`src/rtl/pipe_if_pcgen.sv`:
```
// pipe_if_pcgen -- fetch-stage PC generator.
// Owns the PC register and selects the next fetch address from pc_source
// (00 pc+INC, 01 conditional branch, 10 jump-register, 11 jump-immediate).
// Adds stall hold, interrupt entry, ERET return, EPC/IE state and an IF/ID
// fetch-valid flag.
// Optional feature macro: PIPE_IF_MISALIGN_EN. When defined, a redirect whose
// target has nonzero low two bits traps to EXC_VEC.
// Ports:
//   clk, rst                     clock, synchronous active-high reset
//   stall                        hold all state this cycle
//   pc_source                    next-PC select
//   condit_bran_pc/j_reg_pc/j_pc redirect targets
//   int_req                      level interrupt request
//   eret                         return from handler
//   pc, epc, ie                  registered PC, saved restart PC, interrupt enable
//   pc4, next_pc                 combinational pc+INC and mux result
//   int_ack, exc_misalign        one-cycle pulses following a take
//   if_valid                     instruction at pc is valid for IF/ID
module pipe_if_pcgen #(
   parameter int                 ADDR_W    = 32,
   parameter int                 INC       = 4,
   parameter logic [ADDR_W-1:0]  RESET_VEC = '0,
   parameter logic [ADDR_W-1:0]  INT_VEC   = ADDR_W'(32'h0000_0008),
   parameter logic [ADDR_W-1:0]  EXC_VEC   = ADDR_W'(32'h0000_000C)
) (
   input  logic              clk,
   input  logic              rst,
   input  logic              stall,
   input  logic [1:0]        pc_source,
   input  logic [ADDR_W-1:0] condit_bran_pc,
   input  logic [ADDR_W-1:0] j_reg_pc,
   input  logic [ADDR_W-1:0] j_pc,
   input  logic              int_req,
   input  logic              eret,
   output logic [ADDR_W-1:0] pc,
   output logic [ADDR_W-1:0] pc4,
   output logic [ADDR_W-1:0] next_pc,
   output logic [ADDR_W-1:0] epc,
   output logic              ie,
   output logic              int_ack,
   output logic              exc_misalign,
   output logic              if_valid
);

   typedef enum logic [1:0] {S_BOOT, S_RUN, S_BUBBLE} state_t;

   state_t            state_q, state_d;
   logic [ADDR_W-1:0] pc_q, pc_d;
   logic [ADDR_W-1:0] epc_q, epc_d;
   logic              ie_q, ie_d;
   logic              int_ack_q, int_ack_d;
   logic              exc_q, exc_d;
   logic              misalign;

   // Next-PC mux; pc4 wraps naturally at ADDR_W bits.
   always_comb begin
      pc4 = pc_q + ADDR_W'(INC);
      case (pc_source)
         2'b01:   next_pc = condit_bran_pc;
         2'b10:   next_pc = j_reg_pc;
         2'b11:   next_pc = j_pc;
         default: next_pc = pc4;
      endcase
   end

`ifdef PIPE_IF_MISALIGN_EN
   // Sequential fall-through is always aligned; only redirects are checked.
   assign misalign = (pc_source != 2'b00) && (next_pc[1:0] != 2'b00);
`else
   // Targets are loaded unchecked; the exception branch below never fires.
   assign misalign = 1'b0;
`endif

   // Priority: stall > eret > exception > interrupt > normal.
   always_comb begin
      pc_d      = pc_q;
      epc_d     = epc_q;
      ie_d      = ie_q;
      int_ack_d = 1'b0;
      exc_d     = 1'b0;
      state_d   = state_q;
      if (!stall) begin
         state_d = S_RUN;
         if (eret) begin
            pc_d    = epc_q;
            ie_d    = 1'b1;
            state_d = S_BUBBLE;
         end else if (misalign) begin
            epc_d   = pc_q;        // restart at the faulting branch
            pc_d    = EXC_VEC;
            ie_d    = 1'b0;
            exc_d   = 1'b1;
            state_d = S_BUBBLE;
         end else if (ie_q && int_req) begin
            epc_d     = next_pc;   // resume where fetch would have gone
            pc_d      = INT_VEC;
            ie_d      = 1'b0;
            int_ack_d = 1'b1;
            state_d   = S_BUBBLE;
         end else begin
            pc_d = next_pc;
         end
      end
   end

   always_ff @(posedge clk) begin
      if (rst) begin
         pc_q      <= RESET_VEC;
         epc_q     <= '0;
         ie_q      <= 1'b0;
         int_ack_q <= 1'b0;
         exc_q     <= 1'b0;
         state_q   <= S_BOOT;
      end else begin
         pc_q      <= pc_d;
         epc_q     <= epc_d;
         ie_q      <= ie_d;
         int_ack_q <= int_ack_d;
         exc_q     <= exc_d;
         state_q   <= state_d;
      end
   end

   assign pc           = pc_q;
   assign epc          = epc_q;
   assign ie           = ie_q;
   assign int_ack      = int_ack_q;
   assign exc_misalign = exc_q;
   assign if_valid     = (state_q == S_RUN);

endmodule

```
`config.mk`:
```
export PLATFORM = asap7
export DESIGN_NAME = pipe_if_pcgen
export DESIGN_NICKNAME = d
export VERILOG_FILES = /design/src/rtl/pipe_if_pcgen.sv
export SDC_FILE = /design/constraint.sdc
export NUM_CORES = 1
export LEC_CHECK = 0
export ABC_AREA = 1
export BUFFER_PORTS_ARGS = -buffer_cell BUFx2_ASAP7_75t_R
export CORE_UTILIZATION = 55
export CORNER = TC
export CTS_CLUSTER_DIAMETER = 40
export DETAILED_ROUTE_END_ITERATION = 10
export PLACE_DENSITY = 0.92
export SETUP_SLACK_MARGIN = 30.0
export SLEW_MARGIN = 0
export SYNTH_ARGS = -nofsm -noshare
export SYNTH_HDL_FRONTEND = slang
export SYNTH_SLANG_ARGS = --single-unit
```
`constraint.sdc`:
```
# times in ps, capacitances in fF
create_clock -name clk -period 580 [get_ports clk]
set_input_delay 29 -clock clk [delete_from_list [all_inputs] [get_ports clk]]
set_output_delay 29 -clock clk [all_outputs]
set_load 1 [all_outputs]
```
==> key figures, run 1 <==
Run status
  – Status: finished clean

Critical path
  – Critical Path AT: 395 ps
  – Crit Path Category: reg -> out
  – Endpoint type of the worst setup path: primary output
  – Largest delay contributor family on the critical path: simple AND/OR/NAND/NOR gates
  – CP Max Fanout: 8
  – RR Startpoint: ie
  – Worst EP required: 551 ps
  – FF-to-FF path depth: 6
  – CP Buf/Inv Count: 2
  – Critical path depth: 10
  – Reg-to-reg endpoint: epc[17]
  – Cell chain of the critical path: NOR2x2 -> NAND2x2 -> NOR2x2 -> NAND2x1 -> NOR2x1 -> NAND2x1 -> AOI21x1 -> NOR2x1 -> INVx1 -> BUFx2
  – Worst R2R Setup Slack: 219 ps
  – Slowest CP cell: DFFHQNx1
  – Worst setup SP type: flip-flop
  – Max incr delay on CP: 82 ps
  – Critical Path Start: pc[2]

Drt
  – Routed len/inst: 2.123 um
  – Antenna Nets Post-Route: 0
  – Drt total wl: 2.127 mm
  – Violation count after the first detailed-routing iteration: 96
  – TritonRoute pass-1 iters: 3
  – Via density: 6.918
  – DRC viols: 0
  – DR vias: 6932

STA
  – Period utilisation layout: 0.7314
  – Final Hold Viols: 0
  – Clk_skew: 4.070 ps
  – Max Clock Freq: 2357 MHz
  – Final TNS setup: 0 ps
  – Period minus WS final: 424.2 ps
  – Worst Tran Pin Value: 224.2 ps
  – Final setup viols: 0
  – Max-slew violations: 0
  – Relative slew slack: 0.2993
  – RSZ-0062 raised after global routing: no

Synth
  – Post-synthesis sequential area ratio: 0.2576
  – Cell count after synthesis: 698
  – Ys Warns: 1
  – Post-synthesis cell area: 76.97 um2
  – Synthesized area per cell: 0.1103 um2
  – Number of library cell types mapped by synthesis: 28
  – Register bit total from synthesis: 68
  – Mapped Nets: 801

Place
  – IO Port Bufs: 233
  – Placer congestion estimate: 0.5677
  – Detailed placement HPWL: 1.661 mm

Floorplan
  – Full die area: 191.2 um2
  – Die width: 13.83 um
  – Num rows: 43
  – Die Y: 13.83 um
  – Top Ports: 235
  – Starting Density: 0.5632
  – Core footprint: 136.7 um2

Worst hold path
  – Min-Delay Path Class: in -> reg
  – WHS Path Cells: 4
  – Hold path endpoint: epc[3]
  – Worst Min Path Start: condit_bran_pc[3]

Global route
  – Grt total ovfl: 0
  – Number of global-route vias before repair: 6825
  – Global Route Usage Sum: 0.1338
  – Largest net degree at the start of global routing: 39
  – Global-route wire length before repair: 3.279 mm

Clocking
  – Latest clock arrival within the worst-skew pair: 63 ps
  – Worst-path clk slew: 23 ps
  – Total CTS buffers: 9
  – Clock buffer depth: 2
  – Clk sinks: 68
  – Hold Buf Count CTS: 0
  – Resized cells post-CTS: 0
  – Post-CTS setup buffers: 0
  – H-tree depth: 3
  – Root buf cell: BUFx4
  – CTS tree: done

Pwr
  – Power per Cell Area: 3930 mW/mm2
  – Leak: 0.08241 uW
  – Total power: 379.3 uW
  – Peak VDD IR: 1726 uV

Final layout
  – Share of post-route cells with drive strength above 1: 0.3766
  – Area Growth Syn to Fin: 25.40%
  – Diode count: 0
  – Final net count: 1014
  – Final Core Density: 0.7062

Run
  – Max-Cap Viols: 0
==> placed cells by master (no fill, tap or decap), drive strengths merged <==
cell,count
OA21,37
AND3,17
NOR3,4
TIELO,1
AND2,28
AO221,1
NAND2,77
NOR2,82
AOI22,10
AOI221,2
AOI21,51
XOR2,7
NAND3,8
OAI21,32
OR3,5
AO22,41
BUF,253
INV,134
OAI22,10
AO21,45
OR2,1
DFFHQN,68
OA211,2
==> how the worst max path moves through the flow <==
stage	end	slack, ps
after floorplan	next_pc[28]	272
after global placement	epc[11]	219
after detailed placement	epc[16]	218
after CTS	next_pc[30]	159
after global routing	next_pc[30]	137
final	next_pc[28]	156
==> worst register-to-register path, stage delays in order, from the launching register on <==
cell	delay, ps
DFFHQNx1	50
INVx1	17
AND2x2	29
AND3x1	83
NOR2x1	83
INVx2	70
OAI22x1	24
==> per-layer routing <==
metal / track usage / wire length [um] / up-vias
M2: 0.2735 / 695 / 3535
M5: 0.04797 / 111 / 0
M3: 0.2775 / 1008 / 577
M1: - / - / 2686
M6: 0 / 0 / 0
M7: 0 / 0 / -
M4: 0.05277 / 311 / 134
==> where the power goes <==
part / total (uW) / internal (uW) / leakage [uW] / switching [uW]
combinational: 98.8 / 46.0 / 0.0641 / 52.7
sequential: 151 / 144 / 0.0151 / 6.50
clock: 130 / 78.4 / 0.00322 / 51.3
==> registers in the layout, indices dropped and copies added (netlist names) <==
name / count
int_ack: 1
state_q: 2
pc: 32
ie: 1
epc: 32
==> synth_stat cells <==
library cell  number  area share
AO22x1            41       0.070
NAND2x1           71       0.081
DFFHQNx1          68        0.26
INVx2              7      0.0053
BUFx2             30       0.028
NOR2x2             4      0.0076
NOR2x1            78       0.089
NAND3x1            8       0.017
OR2x2              1      0.0011
AOI21x1           51       0.077
OAI22x1           10       0.019
OAI21x1           32       0.048
AND2x2            28       0.032
NOR3x1             4      0.0083
OA211x2            2      0.0030
AOI221x1           2      0.0053
NAND2x2            6       0.011
AO21x1            45       0.051
OA21x2            37       0.049
TIELOx1            1     0.00057
AO221x1            1      0.0019
AOI22x1           10       0.019
AND3x1            17       0.019
BUFx3              4      0.0045
OR3x1              5      0.0057
XOR2x2             7       0.015
INVx1            127       0.072
BUFx5              1      0.0015
==> logic make-up after synthesis <==
logic type | share of synthesized area
AOI/OAI and AO/OA | 0.3440
xor gates and xnor gates | 0.01459
buffers and inverters | 0.1120
DFF | 0.2576
other | 0.0005683
and+or+nand+nor | 0.2713
==> metrics by stage <==
step	setup slack, ps	cells	cell area [um2]	hold WS (ps)
2_1_floorplan	272.0	698	76.97	51.68
3_3_place_gp	219.2	986	94.16	53.37
3_5_place_dp	217.6	986	94.16	53.30
4_1_cts	158.9	1002	96.52	9.229
5_1_grt	136.7	1002	96.52	10.72
6_report	155.8	1002	96.52	10.09
==> layout make-up <==
class	count	area, um2
multi-input combinational	460	48.48
fill	758	40.15
sequential	68	19.83
timing repair buffer	237	17.34
inverter	134	5.963
tap	86	2.508
clock buffer	16	2.362
tie	1	0.04374
No activity file was read; power rests on OpenSTA's default activity.
==> run 2, diff against run 1 <==
ABC_AREA = 0   (was 1)
CORE_UTILIZATION = 45   (was 55)
PLACE_DENSITY = 0.83   (was 0.92)
clock period = 370 ps   (was 580 ps; I/O delays follow)
==> key figures, run 2 <==
Final layout
  – Most frequent cells in the layout: BUFx2 (198), INVx1 (97), BUFx3 (86)
  – Commonest non-fill, non-tap cell in the layout: BUFx2
  – Filler cells: 772
  – Diode count: 0
  – Area Growth Syn to Fin: 34.78%
  – Final net count: 965
  – Final Core Density: 0.6144
  – Share of post-route cells with drive strength above 1: 0.5727

STA
  – Max-slew violations: 0
  – Hold_ws: 2.830 ps
  – Final setup viols: 17
  – Clk_skew: 4.029 ps
  – Relative slew slack: 0.6470
  – Period minus WS final: 391.0 ps
  – RSZ-0062 raised after global routing: yes
  – Final Hold Viols: 0
  – Period utilisation layout: 1.057
  – Max Clock Freq: 2557 MHz
  – Final setup margin: -21.01 ps
  – Worst Tran Pin Value: 113.0 ps

Critical path
  – Worst EP required: 352 ps
  – Critical Path Start: pc[12]
  – Crit Path Category: reg -> out
  – Worst R2R Setup Slack: 38 ps
  – Endpoint type of the worst setup path: primary output
  – RR Startpoint: pc[12]
  – FF-to-FF path depth: 8
  – Critical Path AT: 373 ps
  – CP Max Fanout: 5
  – Reg-to-reg endpoint: pc[27]
  – Worst setup SP type: flip-flop
  – Worst Setup EP: next_pc[20]

Run status
  – Status: complete, but fails checks
  – Failing checks: setup timing

Pwr
  – Leak: 0.09427 uW
  – Power per Cell Area: 5989 mW/mm2
  – Peak VDD IR: 1795 uV

Floorplan
  – Top Ports: 235
  – Die width: 14.55 um
  – Die Y: 14.55 um
  – Core footprint: 155.6 um2
  – Num rows: 46
  – Starting Density: 0.4559
  – Full die area: 211.8 um2

Drt
  – Routed len/inst: 2.520 um
  – TritonRoute pass-1 iters: 4
  – DRC viols: 0
  – DR vias: 7160
  – Via density: 7.474
  – Drt total wl: 2.414 mm
  – Violation count after the first detailed-routing iteration: 205
  – Antenna Nets Post-Route: 0

Clocking
  – H-tree depth: 3
  – Total CTS buffers: 9
  – Root buf cell: BUFx4
  – Worst-path clk slew: 23 ps
  – Clock buffer depth: 2
  – CTS tree: done
  – Latest clock arrival within the worst-skew pair: 64 ps
  – Clk sinks: 68

Global route
  – Largest net degree at the start of global routing: 49
  – Global-route wire length before repair: 3.512 mm
  – Grt total ovfl: 0
  – Number of global-route vias before repair: 6479
  – Global Route Usage Sum: 0.1338

Synth
  – Cell count after synthesis: 608
  – Post-synth top cells: INVx1 (100), DFFHQNx1 (68), AO21x1 (49)
  – Post-synthesis sequential area ratio: 0.2795
  – Mapped Nets: 711
  – Number of library cell types mapped by synthesis: 37
  – Post-synth ARST share: 0
  – Post-synthesis cell area: 70.93 um2
  – Register bit total from synthesis: 68
  – Most frequent cell after synthesis: INVx1
  – Largest area contributor in the netlist: DFFHQNx1
  – Synthesized area per cell: 0.1167 um2
  – Synth area leaders: DFFHQNx1 (28%), OA211x2 (7.7%), INVx1 (6.2%)
  – Ys Warns: 1
  – Most used DFF post-synth: DFFHQNx1
  – Synth top area share: 0.2795

Place
  – Detailed placement HPWL: 1.817 mm
  – Placer congestion estimate: 0.6248
  – IO Port Bufs: 233

Worst hold path
  – Min-Delay Path Class: in -> reg

Run
  – Max-Cap Viols: 0
==> run 2: changes by cell type after synthesis, moves of 14 or more <==
cell     before  now
OR3x1         5   23
NOR2x1       78   13
INVx1       127  100
AOI21x1      51    9
XNOR2x2       0   20
OR2x2         1   15
OAI21x1      32    8
OA211x2       2   47
BUFx2        30   48
AO22x1       41   17
NAND2x1      71   29
==> run 2: timing repair <==
item | in CTS | in global routing
hold buffers | 3 | 0
pin swaps | 21 | 23
setup buffers | 28 | 11
gates resized for setup | 37 | 30
endpoints found under the hold margin | 4 | 0
setup endpoints to repair | 48 | 46
cloned | 0 | 0
==> run 2: worst max-delay path: stages (launching register included) <==
cell and delay, ps:
DFFHQNx1 57, OR4x1 44, OR4x2 60, BUFx6f 26
OR3x1 37, XNOR2x2 36, AOI21x1 13, INVx1 15
BUFx3 19
==> run 2: cell type report <==
class                   count  area [um2]  share of cell area
multi-input cells         386       43.19              0.4517
repair buffers            296       23.78              0.2487
flip-flops and latches     68       19.83              0.2074
inverters                 100       4.418             0.04621
well taps                  92       2.683             0.02806
clock buffers              15       1.662             0.01739
tie cells                   1     0.04374           0.0004575
==> run 2: logic make-up (layout without fill, tap and decap cells) <==
group | after synthesis | count (layout) | share of synthesized area
compound gates | 214 | 214 | 0.3581
simple gates | 151 | 151 | 0.1947
xor+xnor | 21 | 21 | 0.04748
flops | 68 | 68 | 0.2795
buf+inv | 153 | 411 | 0.1196
other cells | 1 | 1 | 0.0006166
==> run 2: stage by stage <==
stage | instances | setup slack [ps] | TNS [ps] | instance area, um2 | total power, uW
finish | 958 | -21.01 | -193.1 | 95.60 | 572.6
floorplan | 608 | 32.94 | 0 | 70.93 | 351.3
CTS | 947 | -21.57 | -143.4 | 93.81 | 564.8
global route | 958 | -27.95 | -339.4 | 95.60 | 584.9
global placement | 901 | 17.21 | 0 | 88.38 | 411.0
detailed placement | 901 | 12.53 | 0 | 88.38 | 411.8
==> run 2: power by group <==
group,switching (uW),internal (uW)
clock network,77.7,77.2
registers,7.14,227
logic,85.7,97.5
==> run 2: routing by layer <==
| metal | wire (um) | global-route usage | vias to the layer above |
|---|---|---|---|
| M6 | 0 | 0 | 0 |
| M7 | 0 | 0 | - |
| M1 | - | - | 2627 |
| M4 | 425 | 0.06967 | 171 |
| M2 | 721 | 0.2749 | 3616 |
| M3 | 1126 | 0.2617 | 746 |
| M5 | 141 | 0.04738 | 0 |
==> run 2: worst min-delay path by stage <==
stage / from / endpoint / slack (ps) / cells past startpoint
6_report: j_reg_pc[18] / pc[18] / 3 / 4
3_3_place_gp: epc[20] / epc[20] / 56 / 1
3_5_place_dp: epc[18] / epc[18] / 56 / 1
5_1_grt: j_reg_pc[18] / pc[18] / 0.9 / 4
4_1_cts: j_reg_pc[18] / pc[18] / 2 / 4
2_1_floorplan: j_reg_pc[9] / epc[9] / 35 / 2
==> run 3, diff against run 2 <==
RECOVER_POWER = 100   (was unset)
==> key figures, run 3 (synthesis gave the netlist of run 2 again) <==
Critical path
  – CP Max Fanout: 5
  – Crit Path Category: reg -> out
  – Endpoint type of the worst setup path: primary output
  – FF-to-FF path depth: 8
  – Worst setup SP type: flip-flop
  – Worst EP required: 352 ps
  – Critical Path AT: 373 ps

Drt
  – Antenna Nets Post-Route: 0
  – Max Used Layer: M5
  – M4 wire len: 421 um
  – M3 routed WL: 1.122 mm
  – Via density: 7.411
  – TritonRoute pass-1 iters: 4
  – DRC viols: 0
  – M2 wire length: 724 um
  – Drt total wl: 2.411 mm
  – DR vias: 7100
  – Violation count after the first detailed-routing iteration: 172
  – Routed len/inst: 2.517 um

Final layout
  – Share of post-route cells with drive strength above 1: 0.5727
  – Final net count: 965
  – Commonest non-fill, non-tap cell in the layout: BUFx2
  – Diode count: 0
  – Filler cells: 781
  – Most frequent cells in the layout: BUFx2 (211), INVx1 (97), BUFx3 (74)
  – Finished Layout Cells: 958
  – Area Growth Syn to Fin: 34.43%

Clocking
  – Latest clock arrival within the worst-skew pair: 64 ps
  – Worst-path clk slew: 23 ps
  – CTS tree: done
  – H-tree depth: 3
  – Total CTS buffers: 9
  – Clock buffer depth: 2
  – Clk sinks: 68
  – Root buf cell: BUFx4

Global route
  – Global Route Usage Sum: 0.1338
  – Global-route wire length before repair: 3.512 mm
  – Number of global-route vias before repair: 6479
  – Grt total ovfl: 0
  – Largest net degree at the start of global routing: 49

Pwr
  – NetSw: 170.4 uW
  – Share of power burned in registers: 0.410
  – Leak: 0.09345 uW
  – Clk pwr share: 0.271
  – Combinational share of power: 0.319
  – Peak VDD IR: 1800 uV
  – Internal power: 401.1 uW
  – Switching Fraction: 0.2982
  – Power per Cell Area: 5995 mW/mm2
  – Total power: 571.7 uW

Floorplan
  – Starting Density: 0.4559
  – Die Y: 14.55 um
  – Top Ports: 235
  – Num rows: 46
  – Die width: 14.55 um
  – Core footprint: 155.6 um2
  – Full die area: 211.8 um2

STA
  – Relative slew slack: 0.6031
  – Worst Tran Pin Value: 127.0 ps
  – Max Clock Freq: 2554 MHz
  – Period utilisation layout: 1.058
  – Final setup margin: -21.61 ps
  – RSZ-0062 raised after global routing: yes
  – Period minus WS final: 391.6 ps
  – Max-slew violations: 0
  – Final TNS setup: -203.2 ps
  – Clk_skew: 4.181 ps
  – Final Hold Viols: 0
  – Final setup viols: 20

Place
  – IO Port Bufs: 233
  – Placed Instances: 901
  – Placer congestion estimate: 0.6248
  – Detailed placement HPWL: 1.817 mm

Worst hold path
  – Min-Delay Path Class: in -> reg
  – WHS Path Cells: 4

Run status
  – Failing checks: setup timing
  – Status: complete, but fails checks

Run
  – Max-Cap Viols: 0
-- run 3: what timing repair did --
action,in CTS,in global routing
endpoints found under the hold margin,4,0
setup buffers,28,11
hold buffers,3,0
pin swaps,21,23
endpoints found under the setup margin,48,46
resized for setup,37,30
-- run 3: area by class of cell --
type / instances / area [um2] / share of cell area
clock buffer: 15 / 1.662 / 0.01743
tie: 1 / 0.04374 / 0.0004587
timing repair buffer: 296 / 23.53 / 0.2468
sequential: 68 / 19.83 / 0.2080
multi-input combinational: 386 / 43.19 / 0.4529
inverter: 100 / 4.418 / 0.04633
tap: 92 / 2.683 / 0.02813
-- run 3: path summary, 6_finish.rpt --
kind / slack (ps) / endpoint / start
worst max register to register: 38 / pc[27] / pc[13]
worst min-delay path: 3 / epc[18] / j_reg_pc[18]
worst max-delay path: -22 / next_pc[21] / pc[13]
worst min register to register: 57 / epc[18] / epc[18]
-- run 3: worst max-delay path, cell delays in order (launching register included) --
cell and delay, ps:
DFFHQNx1 70, OR2x2 33, OR4x2 59, BUFx6f 26, OR5x1 45, OA21x2 19, OA21x2 29, INVx2 9
BUFx3 17
-- run 3: per-layer routing --
layer,track usage,vias to the layer above
M1,-,2627
M2,0.2749,3573
M3,0.2617,726
M4,0.06967,174
M5,0.04738,0
M6,0,0
M7,0,-
-- run 3: power groups by stage --
| stage | sequential, uW | clock [uW] | combinational (uW) |
|---|---|---|---|
| detailed placement | 244 | 0 | 168 |
| finish | 234 | 155 | 182 |
| global route | 235 | 160 | 189 |
| CTS | 234 | 154 | 176 |
| floorplan | 243 | 0 | 108 |
| global placement | 243 | 0 | 168 |
-- run 3: through the flow --
step / setup slack (ps) / hold slack (ps) / cell area, um2 / util
after floorplan: 32.94 / 35.24 / 70.93 / -
after global placement: 17.21 / 56.22 / 88.38 / 0.5680
after detailed placement: 12.53 / 56.35 / 88.38 / 0.5680
after CTS: -21.57 / 1.810 / 93.81 / 0.6029
after global routing: -27.92 / 0.9279 / 95.35 / 0.6128
final: -21.61 / 2.640 / 95.35 / 0.6128
